### src/rtl/input_buffer_logic_pkg.sv
// input_buffer_logic_pkg: shared packet type and receive FSM states
package input_buffer_logic_pkg;
  typedef logic [3:0][7:0] pkt_t;
  typedef enum logic [1:0] {IDLE, COLLECT, PUSH} ib_state_t;
endpackage

### src/rtl/input_buffer_logic_if.sv
// input_buffer_logic_if: inbound byte link and packet consumer signals
interface input_buffer_logic_if;
  import input_buffer_logic_pkg::*;
  logic [7:0] payload_inbound;
  logic put_inbound;
  logic ready_inbound;
  pkt_t pkt;
  logic pkt_avail;
  logic read_pkt;
  logic frame_err;
  logic overrun;
  modport slave (
    input payload_inbound, put_inbound, read_pkt,
    output ready_inbound, pkt, pkt_avail, frame_err, overrun
  );
  modport master (
    output payload_inbound, put_inbound, read_pkt,
    input ready_inbound, pkt, pkt_avail, frame_err, overrun
  );
endinterface

### src/rtl/input_buffer_logic_pkt_fifo.sv
// pkt_fifo: packet queue with combinational head read and push-while-full-with-pop
module pkt_fifo
  import input_buffer_logic_pkg::*;
#(
  parameter int DEPTH = 4
) (
  input  logic clock,
  input  logic reset,
  input  pkt_t data_in,
  input  logic we,
  input  logic re,
  output pkt_t data_out,
  output logic full,
  output logic empty
);
  localparam int AW = $clog2(DEPTH);
  localparam int CW = $clog2(DEPTH + 1);
  pkt_t mem [DEPTH];
  logic [AW-1:0] wptr, rptr;
  logic [CW-1:0] count;
  logic do_w, do_r;
  assign empty = count == '0;
  assign full = count == CW'(DEPTH);
  assign do_r = re && !empty;
  assign do_w = we && (!full || do_r);
  assign data_out = mem[rptr];
  always_ff @(posedge clock or posedge reset) begin
    if (reset) begin
      wptr <= '0;
      rptr <= '0;
      count <= '0;
      for (int i = 0; i < DEPTH; i++) mem[i] <= '0;
    end else begin
      if (do_w) begin
        mem[wptr] <= data_in;
        wptr <= wptr + 1'b1;
      end
      if (do_r) rptr <= rptr + 1'b1;
      count <= count + CW'(do_w) - CW'(do_r);
    end
  end
endmodule

### src/rtl/input_buffer_logic.sv
// input_buffer_logic: assembles MSB-first bytes into 32-bit packets and queues them
module input_buffer_logic
  import input_buffer_logic_pkg::*;
#(
  parameter int FIFO_DEPTH = 4,
  parameter int TIMEOUT = 8
) (
  input logic clock,
  input logic reset,
  input_buffer_logic_if.slave bus
);
  localparam int IW = $clog2(TIMEOUT + 1);
  ib_state_t state;
  logic [1:0] cnt;
  logic [IW-1:0] idle_cnt;
  pkt_t asm_q;
  logic accept, space, full, empty;
  assign bus.ready_inbound = state != PUSH;
  assign accept = bus.put_inbound && bus.ready_inbound;
  assign space = !full || bus.read_pkt;
  assign bus.pkt_avail = !empty;
  pkt_fifo #(.DEPTH(FIFO_DEPTH)) u_fifo (
    .clock(clock),
    .reset(reset),
    .data_in(asm_q),
    .we(state == PUSH && space),
    .re(bus.read_pkt),
    .data_out(bus.pkt),
    .full(full),
    .empty(empty)
  );
  always_ff @(posedge clock or posedge reset) begin
    if (reset) begin
      state <= IDLE;
      cnt <= '0;
      idle_cnt <= '0;
      asm_q <= '0;
      bus.frame_err <= 1'b0;
      bus.overrun <= 1'b0;
    end else begin
      bus.frame_err <= 1'b0;
      bus.overrun <= bus.put_inbound && !bus.ready_inbound;
      if (accept) asm_q <= {asm_q[2:0], bus.payload_inbound};
      case (state)
        IDLE: if (accept) begin
          cnt <= 2'd1;
          idle_cnt <= '0;
          state <= COLLECT;
        end
        COLLECT: if (accept) begin
          cnt <= cnt + 2'd1;
          idle_cnt <= '0;
          if (cnt == 2'd3) state <= PUSH;
        end else if (idle_cnt == IW'(TIMEOUT - 1)) begin
          // idle budget exhausted: drop the partial packet
          state <= IDLE;
          cnt <= '0;
          idle_cnt <= '0;
          bus.frame_err <= 1'b1;
        end else idle_cnt <= idle_cnt + 1'b1;
        PUSH: if (space) state <= IDLE;
        default: state <= IDLE;
      endcase
    end
  end
endmodule

### src/flat_wrapper.sv
// flat-port wrapper written by rule: the top's interface ports become plain ports
module input_buffer_logic_flat import input_buffer_logic_pkg::*;
#(
  parameter int FIFO_DEPTH = 4,
  parameter int TIMEOUT = 8
)
  (clock, reset, bus_payload_inbound, bus_put_inbound, bus_read_pkt, bus_ready_inbound, bus_pkt, bus_pkt_avail, bus_frame_err, bus_overrun);
  input_buffer_logic_if bus_i ();
  input logic clock;
  input logic reset;
  input wire logic [$bits(bus_i.payload_inbound)-1:0] bus_payload_inbound;
  input wire logic [$bits(bus_i.put_inbound)-1:0] bus_put_inbound;
  input wire logic [$bits(bus_i.read_pkt)-1:0] bus_read_pkt;
  output wire logic [$bits(bus_i.ready_inbound)-1:0] bus_ready_inbound;
  output wire logic [$bits(bus_i.pkt)-1:0] bus_pkt;
  output wire logic [$bits(bus_i.pkt_avail)-1:0] bus_pkt_avail;
  output wire logic [$bits(bus_i.frame_err)-1:0] bus_frame_err;
  output wire logic [$bits(bus_i.overrun)-1:0] bus_overrun;
  assign bus_i.payload_inbound = bus_payload_inbound;
  assign bus_i.put_inbound = bus_put_inbound;
  assign bus_i.read_pkt = bus_read_pkt;
  assign bus_ready_inbound = bus_i.ready_inbound;
  assign bus_pkt = bus_i.pkt;
  assign bus_pkt_avail = bus_i.pkt_avail;
  assign bus_frame_err = bus_i.frame_err;
  assign bus_overrun = bus_i.overrun;
  input_buffer_logic #(.FIFO_DEPTH(FIFO_DEPTH), .TIMEOUT(TIMEOUT)) u_core (.clock(clock), .reset(reset), .bus(bus_i));
endmodule
### config.mk
export PLATFORM = asap7
export DESIGN_NAME = input_buffer_logic_flat
export DESIGN_NICKNAME = d
export VERILOG_FILES = /design/src/rtl/input_buffer_logic_pkg.sv /design/src/rtl/input_buffer_logic_if.sv /design/src/rtl/input_buffer_logic_pkt_fifo.sv /design/src/rtl/input_buffer_logic.sv /design/src/flat_wrapper.sv
export SDC_FILE = /design/constraint.sdc
export NUM_CORES = 1
export LEC_CHECK = 0
export ABC_AREA = 1
export BUFFER_PORTS_ARGS = -buffer_cell BUFx2_ASAP7_75t_R
export CORE_UTILIZATION = 56
export CORNER = TC
export DETAILED_ROUTE_END_ITERATION = 10
export GPL_ROUTABILITY_DRIVEN = 0
export PLACE_DENSITY = 0.91
export SYNTH_ARGS = -nofsm -noshare
export SYNTH_HDL_FRONTEND = slang
export SYNTH_HIERARCHICAL = 1
export SYNTH_MINIMUM_KEEP_SIZE = 0
export SYNTH_SLANG_ARGS = --single-unit
### constraint.sdc
# times in ps, capacitances in fF
create_clock -name clock -period 420 [get_ports clock]
set_input_delay 42 -clock clock [delete_from_list [all_inputs] [get_ports clock]]
set_output_delay 42 -clock clock [all_outputs]
set_load 2 [all_outputs]
# Yosys cells after proc, flatten, opt, wreduce, memory -nomap -nowiden
# Index checks and enable logic that the tools add are counted.
# word_totals
register_bits,177
wordCells,87
# op_classes
add_sub_neg,6
n_lt_le_gt_ge,3
n_eq_ne,10
muxes,21
bitwise_logic,2
reduce_logical,17
# op_table
op,count
$bwmux W128,1
$mux W32,3
$bmux W32 S2,1
$demux W32 S2,1
$mux W2,6
$mux W4,3
$pmux W4 S2,1
$add A2 B1 Y2 const B,3
$ge A3 B3 Y1 const B,2
$logic_and A1 B1 Y1,6
$not A2 Y3,2
$pmux W2 S3,1
$add A4 B1 Y4 const B,1
$eq A2 B2 Y1 const B,2
$eq A4 B3 Y1 const B,1
$ne A2 B1 Y1 const B,2
$pmux W2 S2,1
$reduce_and A4 Y1,1
$add A3 B1 Y3,1
$eq A3 B3 Y1 const B,1
$logic_not A1 Y1,3
$logic_not A3 Y1,1
$lt A3 B1 Y1 const B,1
$mux W1,3
10 further kinds,11

# Longest topological paths before layout
# Gate-level depths: netlist of run 1.
# logic_depth
depth_word,7
depth_mapped,11
depth_no_buf,11

# Hierarchy
# Netlist of run 1, hierarchy kept.
# modules_own_cells
module,n_inst,cells_each,area_per_inst_um2,seq_area_each_um2
pkt_fifo,1,882,114.876,51.176
input_buffer_logic,1,199,28.635,15.921

# Worst setup path before layout of run 1
# OpenSTA, ideal clock, no wires.
# synth_path
kind,flip-flop to flip-flop
from,register u_core.u_fifo.count[1]
to,register u_core.u_fifo.count[1]
arrival_time_ps,320.9
t_required_ps,396.9
path_slack_ps,76.0
stages_incl_launch_ff,12
period_less_slack_ps,344.0
path_cell_list,DFFASRHQNx1 NAND2x2 NOR2x2 INVx1 NOR2x1 NOR2x1 INVx1 NAND2x1 INVx1 OA21x2 FAx1 INVx1
# synth_between
elab_chain_len,7
# synth_rtl
item,line,text
start: declaration,input_buffer_logic_pkt_fifo.sv:20,logic [CW-1:0] count;
start signal: assignment,input_buffer_logic_pkt_fifo.sv:39,count <= count + CW'(do_w) - CW'(do_r);
$eq A3 B3 Y1 *,input_buffer_logic_pkt_fifo.sv:23,assign full = count == CW'(DEPTH);
net u_core.full,input_buffer_logic.sv:17,"logic accept, space, full, empty;"
$logic_not A1 Y1 *,"input_buffer_logic_pkt_fifo.sv:25, input_buffer_logic.sv:20",
$logic_or A1 B1 Y1,input_buffer_logic.sv:20,assign space = !full || bus.read_pkt;
$logic_and A1 B1 Y1,input_buffer_logic.sv:26,".we(state == PUSH && space),"
$logic_and A1 B1 Y1 *,input_buffer_logic_pkt_fifo.sv:25,assign do_w = we && (!full || do_r);
$add A3 B1 Y3 *,input_buffer_logic_pkt_fifo.sv:39,
$sub A3 B1 Y3 *,input_buffer_logic_pkt_fifo.sv:39,
# Mark *: on every way through the listed nets, which the timed path passes. The rest lies on a longest branch.
# A chain may end at the register's enable or synchronous reset.

# Worst setup path in the final report of run 1
# layout_path
from,register u_core.u_fifo.rptr[1]
to,output bus_pkt[16]
# layout_between
elab_chain_len,4
# layout_rtl
item,line,text
start: declaration,input_buffer_logic_pkt_fifo.sv:19,"logic [AW-1:0] wptr, rptr;"
start signal: assignment,input_buffer_logic_pkt_fifo.sv:38,if (do_r) rptr <= rptr + 1'b1;
$not A2 Y3 (not written as such),input_buffer_logic_pkt_fifo.sv:26,assign data_out = mem[rptr];
$bmux W32 S2,input_buffer_logic_pkt_fifo.sv:26,
$mux W32 (not written as such) (2 in series),input_buffer_logic_pkt_fifo.sv:26,
end: declaration,flat_wrapper.sv:15,output wire logic [$bits(bus_i.pkt)-1:0] bus_pkt;
# Every way passes these cells. The select of a mux whose other input is x is not followed.

==> results of run 1 <==
[sequential cells by signal (all words and copies together), names as in the netlist]
signal and cells:
u_core/u_fifo/mem 128, u_core/asm_q 32, u_core/idle_cnt 4, u_core/u_fifo/count 3, u_core/cnt 2, u_core/state 2, u_core/u_fifo/rptr 2, u_core/u_fifo/wptr 2
u_core/bus.frame_err 1, u_core/bus.overrun 1
[cells in the final DEF, fill, tap and decap left out, types with 3 or more instances in the layout]
cell | netlist | routed
AND3x1 | 9 | 9
AO21x1 | 222 | 222
AO21x2 | 9 | 9
AOI21x1 | 66 | 66
BUFx10 | 0 | 18
BUFx2 | 48 | 62
BUFx3 | 8 | 17
BUFx6f | 14 | 7
BUFx8 | 0 | 3
DFFASRHQNx1 | 177 | 177
INVx1 | 155 | 152
INVx2 | 2 | 4
INVx3 | 2 | 5
INVx4 | 0 | 4
NAND2x1 | 109 | 109
NAND3x1 | 3 | 3
NOR2x1 | 165 | 165
OAI21x1 | 3 | 3
OR3x1 | 64 | 64
TIEHIx1 | 2 | 177
XOR2x2 | 6 | 6
[layout make-up]
| class | instances | area, sq um |
|---|---|---|
| clock buffer | 22 | 4.17 |
| clock inverter | 10 | 0.919 |
| fill | 1184 | 89.4 |
| inverter | 159 | 7.12 |
| multi-input combinational | 671 | 62.5 |
| sequential | 177 | 67.1 |
| tap | 116 | 3.38 |
| tie | 177 | 7.74 |
| timing repair buffer | 86 | 7.16 |
[worst max-delay path, cell delays in order (launching register included)]
cell and delay [ps]:
DFFASRHQNx1 64, INVx2 48, BUFx10 55, AO21x1 30, AO21x1 24, NAND2x1 16, BUFx2 24
[routing by layer]
metal	vias to the layer above	share of wire	GRT usage
M4	47	0.16	0.0266
M3	878	0.53	0.237
M5	0	0.014	0.0192
M6	0	0	0
M2	5388	0.30	0.254
M1	3648	-	-
M7	-	0	0
[synth_stat cells]
master / number
AO21x1: 222
DFFASRHQNx1: 177
NOR2x1: 165
INVx1: 155
NAND2x1: 109
AOI21x1: 66
OR3x1: 64
BUFx2: 48
BUFx6f: 14
AND3x1: 9
AO21x2: 9
BUFx3: 8
XOR2x2: 6
NAND3x1: 3
OAI21x1: 3
AND2x2: 2
AO32x1: 2
BUFx12f: 2
INVx2: 2
INVx3: 2
NAND3x2: 2
NOR2x2: 2
OA21x2: 2
TIEHIx1: 2
AND4x1: 1
AO31x2: 1
FAx1: 1
NAND2x2: 1
NOR3x1: 1
[report_power, final]
| group | leakage (nW) | switching [W] | internal [W] | total (W) |
|---|---|---|---|---|
| registers | 30.6 | 0.000106 | 0.000676 | 0.000782 |
| clock network | 7.22 | 0.000195 | 0.000215 | 0.000410 |
| logic | 70.1 | 0.000653 | 0.000462 | 0.00111 |
| total | 108 | 0.000954 | 0.00135 | 0.00231 |
[worst max path at each step]
stage,endpoint,slack [ps],from
detailed placement,u_core/u_fifo/mem[72],57,u_core/u_fifo/count[1]
floorplan,u_core/u_fifo/count[0],14,reset
global placement,u_core/u_fifo/count[1],63,u_core/u_fifo/count[1]
global route,bus_pkt[19],5,u_core/u_fifo/rptr[1]
CTS,bus_pkt[19],27,u_core/u_fifo/rptr[1]
finish,bus_pkt[16],15,u_core/u_fifo/rptr[1]
[what timing repair did]
action,4_1_cts,5_1_grt
setup endpoints to repair,0,0
hold buffers,11,3
gates resized for setup,0,0
endpoints found under the hold margin,37,5
[cells by family (layout without fill, tap and decap cells)]
| family | after synthesis | in the layout | synth area share |
|---|---|---|---|
| simple gates | 359 | 359 | 0.225 |
| compound gates | 305 | 305 | 0.202 |
| other cells | 2 | 177 | 0.000610 |
| flops | 177 | 177 | 0.468 |
| buf+inv | 231 | 277 | 0.0962 |
| fa+ha+maj | 1 | 1 | 0.00142 |
| xor+xnor | 6 | 6 | 0.00671 |
[through the flow]
stage	utilization	hold slack (ps)	power, W	setup slack, ps	cell area, sq um
after floorplan	-	60.6	0.00171	13.7	151
after global placement	0.617	62.9	0.00188	62.8	154
after detailed placement	0.617	63.7	0.00190	57.3	154
after CTS	0.641	3.76	0.00230	26.7	160
after global routing	0.642	0.401	0.00238	4.93	160
final	0.642	1.55	0.00231	14.5	160
==> flow_metrics.env, run 1 <==
export IMPL_status="completed"
export IMPL_tightest_slew_ps=251
export IMPL_fp_dieH_um=18.0
export IMPL_synthDominantCellAreaShare=0.468
export IMPL_grt_max_degree=78
export IMPL_via_per_inst=7.02
export IMPL_start_kind="flip-flop"
export IMPL_final_net_count=1302
export IMPL_dp_cells=1372
export IMPL_synth_area_per_cell_sq_um=0.133
export IMPL_cp_end_kind="output pin"
export IMPL_yosysUniqueCellTypes=29
export IMPL_cts_setup_buffers=0
export IMPL_rsz0062_at_grt="false"
export IMPL_final_period_utilization=0.965
export IMPL_hpwlAfterDp_um=1840
export IMPL_diodes=0
export IMPL_synthTopCellsByArea="DFFASRHQNx1, AO21x1, NOR2x1"
export IMPL_m2_length_um=875
export IMPL_power_density_nw_per_um2=14400
export IMPL_cts_sinks=177
export IMPL_start_util=0.575
export IMPL_grt_pass1_wl_um=4630
export IMPL_irDropWorstVdd_v=0.00599
export IMPL_rr_endpoint="u_core/u_fifo/mem[83]"
export IMPL_clk_latency_ps=93
export IMPL_grt_pass1_vias=9261
export IMPL_min_from="bus_payload_inbound[4]"
export IMPL_area_delta_synth_final_pct=11.6
export IMPL_ant_nets=0
export IMPL_worst_hold_path_type="in -> reg"
export IMPL_die_area_sq_um=324
export IMPL_wl_um=2890
export IMPL_wl_m3_um=1520
export IMPL_syn_inst=1081
export IMPL_htreeDepth=4
export IMPL_yosys_warnings=34
export IMPL_rows=58
export IMPL_r2r_cells=11
export IMPL_max_slew_margin=0.215
export IMPL_power_leakage_nw=108
export IMPL_period_needed_ps=405
export IMPL_drv_cap=0
export IMPL_cts_made_buffers=17
export IMPL_hold_end="u_core/asm_q[4]"
export IMPL_setup_tns_ps=0
export IMPL_drc=0
export IMPL_maxSlewViolCount=0
export IMPL_clock_tree_root_cell="BUFx4"
export IMPL_path_class="reg -> out"
export IMPL_globalRouteTotalUtil=0.110
export IMPL_r2r_start="u_core/u_fifo/count[1]"
export IMPL_layout_drive_gt1_share=0.115
export IMPL_core_area_sq_um=249
export IMPL_drt_wirelength_per_cell_um=2.04
export IMPL_synth_largest_area_cell="DFFASRHQNx1"
export IMPL_drt_pass1_iter_count=4
export IMPL_num_vias=9961
export IMPL_drtIter0Drc=170
export IMPL_port_buffers=47
export IMPL_ys_ff_latch=177
export IMPL_setup_viol=0
export IMPL_path_clk_slew_ps=18
export IMPL_die_x_um=18.0
export IMPL_cp_required_ps=378
export IMPL_clock_skew_ps=14.2
export IMPL_netlist_area_sq_um=144
export IMPL_cts_tree="built"
export IMPL_fmax_ghz=2.47
export IMPL_cp_max_fo=36
export IMPL_rrSetupSlack_ps=40
export IMPL_gr_total_overflow=0
export IMPL_synth_seq_area_share=0.468
export IMPL_whs_path_depth=4
export IMPL_max_clock_path_buffers=2
export IMPL_pin_count=48
export IMPL_instances_no_fill=1418
export IMPL_arrival_ps=363
export IMPL_hold_viol=0
export IMPL_m4_length_um=452
No activity file was read; power rests on OpenSTA's default activity.
==> run 2, diff against run 1 <==
- ABC_AREA: 1 -> 0
- CORE_ASPECT_RATIO: not set -> 0.9
- SLEW_MARGIN: not set -> 20
==> run 2 against run 1 <==
  * Power fell by 5.8%
  * Worst hold slack improved by 1.5 ps
  * Count of clock-buffer cells in the layout rose by 1
  * Worst setup slack improved by 8.6 ps
  * Final cell count fell by 13%
  * Non-clock buffer count fell by 1
  * Die area fell by 7.6%
  * Via count fell by 13%
==> flow_metrics.env, run 2 <==
export IMPL_hpwlAfterDp_um=1420
export IMPL_power_density_nw_per_um2=14600
export IMPL_synthDominantCellAreaShare=0.512
export IMPL_rsz0062_at_grt="false"
export IMPL_setup_viol=0
export IMPL_synth_seq_area_share=0.512
export IMPL_synth_largest_area_cell="DFFASRHQNx1"
export IMPL_yosys_warnings=34
export IMPL_arrival_ps=355
export IMPL_final_cell_area_sq_um=149
export IMPL_internal_power_w=0.00142
export IMPL_via_per_inst=6.96
export IMPL_drt_pass1_iter_count=4
export IMPL_ys_ff_latch=177
export IMPL_power_leakage_nw=109
export IMPL_grt_pass1_vias=7846
export IMPL_largestRegisters="u_core/u_fifo/mem (128), u_core/asm_q (32), u_core/idle_cnt (4)"
export IMPL_num_vias=8619
export IMPL_start_kind="flip-flop"
export IMPL_drc=0
export IMPL_gr_total_overflow=0
export IMPL_p_total_w=0.00217
export IMPL_p_clk_frac=0.195
export IMPL_tightest_slew_ps=224
export IMPL_globalRouteTotalUtil=0.0965
export IMPL_min_from="bus_put_inbound"
export IMPL_die_area_sq_um=299
export IMPL_synth_ff_type="DFFASRHQNx1"
export IMPL_clock_tree_root_cell="BUFx4"
export IMPL_period_needed_ps=397
export IMPL_rows=53
export IMPL_drt_wirelength_per_cell_um=1.83
export IMPL_swShare=0.345
export IMPL_synthTopCellsByArea="DFFASRHQNx1, OA21x2, NAND2x1"
export IMPL_largest_register_ffs=128
export IMPL_synth_area_per_cell_sq_um=0.145
export IMPL_syn_inst=905
export IMPL_largest_register="u_core/u_fifo/mem"
export IMPL_fillers=1029
export IMPL_area_delta_synth_final_pct=13.6
export IMPL_max_slew_margin=0.301
export IMPL_cp_required_ps=378
export IMPL_netlist_area_sq_um=131
export IMPL_cts_setup_buffers=0
export IMPL_cp_max_fo=96
export IMPL_clk_latency_ps=85
export IMPL_dpl_cell_area_sq_um=142
export IMPL_ant_nets=0
export IMPL_layout_drive_gt1_share=0.324
export IMPL_start_util=0.570
export IMPL_port_buffers=47
export IMPL_wl_um=2270
export IMPL_cts_made_buffers=17
export IMPL_drtIter0Drc=233
export IMPL_diodes=0
export IMPL_maxSlewViolCount=0
export IMPL_startpoint="u_core/u_fifo/rptr[0]"
export IMPL_grt_max_degree=97
export IMPL_pin_count=48
export IMPL_setup_tns_ps=0
export IMPL_worst_hold_path_type="in -> reg"
export IMPL_path_class="reg -> out"
export IMPL_max_clock_path_buffers=2
export IMPL_seq_power_share=0.379
export IMPL_yosysUniqueCellTypes=32
export IMPL_drv_cap=0
export IMPL_path_clk_slew_ps=17
export IMPL_fp_dieH_um=16.5
export IMPL_async_flop_share=1.00
export IMPL_grt_pass1_wl_um=3780
export IMPL_final_period_utilization=0.945
export IMPL_htreeDepth=4
export IMPL_clock_skew_ps=5.66
export IMPL_hold_viol=0
export IMPL_netlist_top_cells_count="NAND2x1, OA21x2, DFFASRHQNx1, INVx1, AO21x1"
export IMPL_core_area_sq_um=230
export IMPL_cts_tree="built"
export IMPL_irDropWorstVdd_v=0.00591
export IMPL_die_x_um=18.1
export IMPL_cts_sinks=177
export IMPL_fmax_ghz=2.52
export IMPL_final_cell_mix="NAND2x1, OA21x2, DFFASRHQNx1, TIEHIx1, INVx1"
export IMPL_status="completed"
export IMPL_switchingPower_w=0.000750
export IMPL_pwr_share_comb=0.426
export IMPL_r2r_start="u_core/u_fifo/count[1]"
export IMPL_final_net_count=1133
export IMPL_cp_end_kind="output pin"
-- run 2: layer usage --
metal / share of wire / wire length, um / global-route usage / up-vias
M5: 0.012 / 28 / 0.0161 / 0
M7: 0 / 0 / 0 / -
M6: 0 / 0 / 0 / 0
M2: 0.35 / 798 / 0.231 / 4812
M1: - / - / - / 3170
M4: 0.12 / 268 / 0.0278 / 34
M3: 0.52 / 1170 / 0.199 / 603
-- run 2: worst max-delay path: stages (launching register included) --
cell and delay (ps):
DFFASRHQNx1 65, BUFx8 46, NAND2x1 41, OA21x2 27
AO21x1 20, BUFx2 21
-- run 2: cell families (layout without fill, tap and decap cells) --
group | count (synthesis) | after routing | share of synthesized area
AOI/OAI and AO/OA | 310 | 310 | 0.240
and+or+nand+nor | 225 | 225 | 0.153
buffers and inverters | 182 | 234 | 0.0836
DFF | 177 | 177 | 0.512
xor gates and xnor gates | 8 | 8 | 0.00978
other | 2 | 177 | 0.000667
adders and majority gates | 1 | 1 | 0.00156
-- run 2: stage by stage --
stage	setup WS, ps	utilization	std cells	hold slack (ps)
after floorplan	13.7	-	1080	51.7
after global placement	67.3	0.616	1188	66.6
after detailed placement	57.3	0.616	1188	67.6
after CTS	37.8	0.647	1238	1.53
after global routing	34.5	0.647	1238	0.535
final	23.1	0.647	1238	3.07
-- run 2: power groups by stage --
stage,logic (W),registers (W),clock network [W]
CTS,0.000926,0.000824,0.000424
floorplan,0.000793,0.000822,0
global route,0.000970,0.000833,0.000438
finish,0.000926,0.000824,0.000423
global placement,0.000906,0.000831,0
detailed placement,0.000918,0.000835,0
-- run 2: area by class of cell --
class	instances	area, sq um	share of cell area
tie cells	177	7.74	0.0520
clock buffers	23	4.53	0.0304
multi-input cells	544	53.0	0.356
well taps	106	3.09	0.0208
clock inverters	8	1.18	0.00793
repair buffers	85	6.97	0.0468
flip-flops and latches	177	67.1	0.451
inverters	118	5.28	0.0354
-- run 2: timing repair --
| action | 4_1_cts | 5_1_grt |
|---|---|---|
| hold endpoints to repair | 15 | 0 |
| resized for setup | 0 | 1 |
| endpoints found under the setup margin | 0 | 1 |
| hold buffers | 19 | 0 |
-- run 2: path summary, 6_finish.rpt --
path / slack, ps / to / cells past startpoint
max reg2reg: 44 / u_core/u_fifo/mem[72] / 9
min reg2reg: 67 / u_core/idle_cnt[3] / 2
min: 3 / u_core/bus.overrun / 3
max in group asynchronous: 272 / u_core/u_fifo/mem[12] / 4
max: 23 / bus_pkt[11] / 5
min in group asynchronous: 7 / u_core/u_fifo/count[0] / 3
==> run 3, diff against run 2 <==
- PLACE_DENSITY: 0.91 -> 0.77
==> run 3 against run 2 <==
  * Cell area is 0.28% lower
  * Clock power fell by 3%
  * Combinational power shrank 0.8%
  * Largest power group unchanged
  * Highest routed layer unchanged
==> flow_metrics.env, run 3 (synthesis gave the netlist of run 2 again) <==
export IMPL_globalRouteTotalUtil=0.0971
export IMPL_path_class="reg -> out"
export IMPL_maxSlewViolCount=0
export IMPL_largest_register_ffs=128
export IMPL_seq_power_share=0.384
export IMPL_irDropWorstVdd_v=0.00568
export IMPL_num_vias=8501
export IMPL_fp_dieH_um=16.5
export IMPL_largest_register="u_core/u_fifo/mem"
export IMPL_max_slew_margin=0.439
export IMPL_cts_sinks=177
export IMPL_port_buffers=47
export IMPL_place_ws_ps=64.9
export IMPL_setup_tns_ps=0
export IMPL_cts_setup_buffers=0
export IMPL_cts_made_buffers=17
export IMPL_swShare=0.346
export IMPL_cp_end_kind="output pin"
export IMPL_p_total_w=0.00216
export IMPL_m4_length_um=206
export IMPL_ant_nets=0
export IMPL_final_period_utilization=0.928
export IMPL_fillers=1198
export IMPL_fmax_ghz=2.57
export IMPL_htreeDepth=4
export IMPL_startpoint="u_core/u_fifo/rptr[1]"
export IMPL_grt_pass1_wl_um=3810
export IMPL_drt_wirelength_per_cell_um=1.85
export IMPL_gr_total_overflow=0
export IMPL_path_clk_slew_ps=19
export IMPL_area_delta_synth_final_pct=13.2
export IMPL_power_density_nw_per_um2=14500
export IMPL_clock_tree_root_cell="BUFx4"
export IMPL_pwr_share_comb=0.426
export IMPL_drt_pass1_iter_count=4
export IMPL_hold_viol=0
export IMPL_hpwlAfterDp_um=1430
export IMPL_switchingPower_w=0.000748
export IMPL_cp_required_ps=378
export IMPL_pin_count=48
export IMPL_die_area_sq_um=299
export IMPL_status="completed"
export IMPL_diodes=0
export IMPL_rows=53
export IMPL_wl_m3_um=1200
export IMPL_core_area_sq_um=230
export IMPL_via_per_inst=6.84
export IMPL_grt_pass1_vias=7823
export IMPL_setup_viol=0
export IMPL_m2_length_um=859
export IMPL_power_leakage_nw=109
export IMPL_wl_um=2300
export IMPL_r2r_start="u_core/u_fifo/count[1]"
export IMPL_hold_buffers=19
export IMPL_tightest_slew_ps=180
export IMPL_start_kind="flip-flop"
export IMPL_die_x_um=18.1
export IMPL_arrival_ps=348
export IMPL_rsz0062_at_grt="false"
export IMPL_drv_cap=0
export IMPL_largestRegisters="u_core/u_fifo/mem (128), u_core/asm_q (32), u_core/idle_cnt (4)"
export IMPL_final_net_count=1136
export IMPL_worst_hold_path_type="in -> async"
export IMPL_p_clk_frac=0.190
export IMPL_final_cell_mix="NAND2x1, OA21x2, DFFASRHQNx1, TIEHIx1, INVx1"
export IMPL_period_needed_ps=390
export IMPL_ff_latch_area_sq_um=67.1
export IMPL_cp_max_fo=21
export IMPL_grt_max_degree=131
export IMPL_multi_input_area_sq_um=53.0
export IMPL_drc=0
export IMPL_clock_skew_ps=6.69
export IMPL_cts_resized=0
export IMPL_clk_latency_ps=86
export IMPL_layout_drive_gt1_share=0.327
export IMPL_start_util=0.570
export IMPL_drtIter0Drc=178
export IMPL_max_clock_path_buffers=2
export IMPL_cts_tree="built"
export IMPL_internal_power_w=0.00141
export IMPL_setup_ws_ps=30.2
-- run 3: changes by cell type in the layout (fill, tap and decap cells not counted), sizes merged --
cell     delta
BUF         +2
INV         +4
CKINVDC     -2
-- run 3: metrics by stage --
stage	cells	hold slack, ps	utilization	instance area [sq um]
floorplan	1080	51.7	-	139
global placement	1190	66.9	0.616	142
detailed placement	1190	66.8	0.616	142
CTS	1241	0.740	0.645	148
global route	1242	0.365	0.645	148
finish	1242	0.773	0.645	148
-- run 3: metal layers --
| layer | vias up | GRT usage | share of wire |
|---|---|---|---|
| M4 | 40 | 0.0232 | 0.090 |
| M1 | 3177 | - | - |
| M6 | 0 | 0 | 0 |
| M3 | 452 | 0.203 | 0.52 |
| M7 | - | 0 | 0 |
| M2 | 4832 | 0.230 | 0.37 |
| M5 | 0 | 0.0197 | 0.015 |
-- run 3: power by group through the flow --
stage               registers [W]  logic, W  clock network, W
finish                   0.000829  0.000919          0.000410
global route             0.000839  0.000966          0.000426
CTS                      0.000829  0.000924          0.000411
detailed placement       0.000840  0.000916                 0
global placement         0.000838  0.000907                 0
floorplan                0.000822  0.000793                 0
-- run 3: path summary, 6_finish.rpt --
| kind | endpoint | slack, ps | cells past startpoint |
|---|---|---|---|
| max | bus_pkt[21] | 30 | 4 |
| min | u_core/u_fifo/count[0] | 0.8 | 3 |
| max reg2reg | u_core/u_fifo/mem[118] | 53 | 9 |
| min reg2reg | u_core/idle_cnt[3] | 66 | 2 |
| max in group asynchronous | u_core/u_fifo/mem[113] | 301 | 4 |
| min in group clock | u_core/state[1] | 10 | 4 |
-- run 3: area by class of cell --
| class | instances | share of cell area |
|---|---|---|
| Tie cell | 177 | 0.0521 |
| Clock buffer | 22 | 0.0285 |
| Sequential cell | 177 | 0.452 |
| Tap cell | 106 | 0.0208 |
| Timing Repair Buffer | 88 | 0.0480 |
| Clock inverter | 10 | 0.00599 |
| Inverter | 118 | 0.0356 |
| Multi-Input combinational cell | 544 | 0.357 |
-- run 3: critical path, stage by stage (launching register included) --
cell and delay, ps:
DFFASRHQNx1 115, BUFx3 52, OA211x2 43, AO21x1 26
BUFx2 24
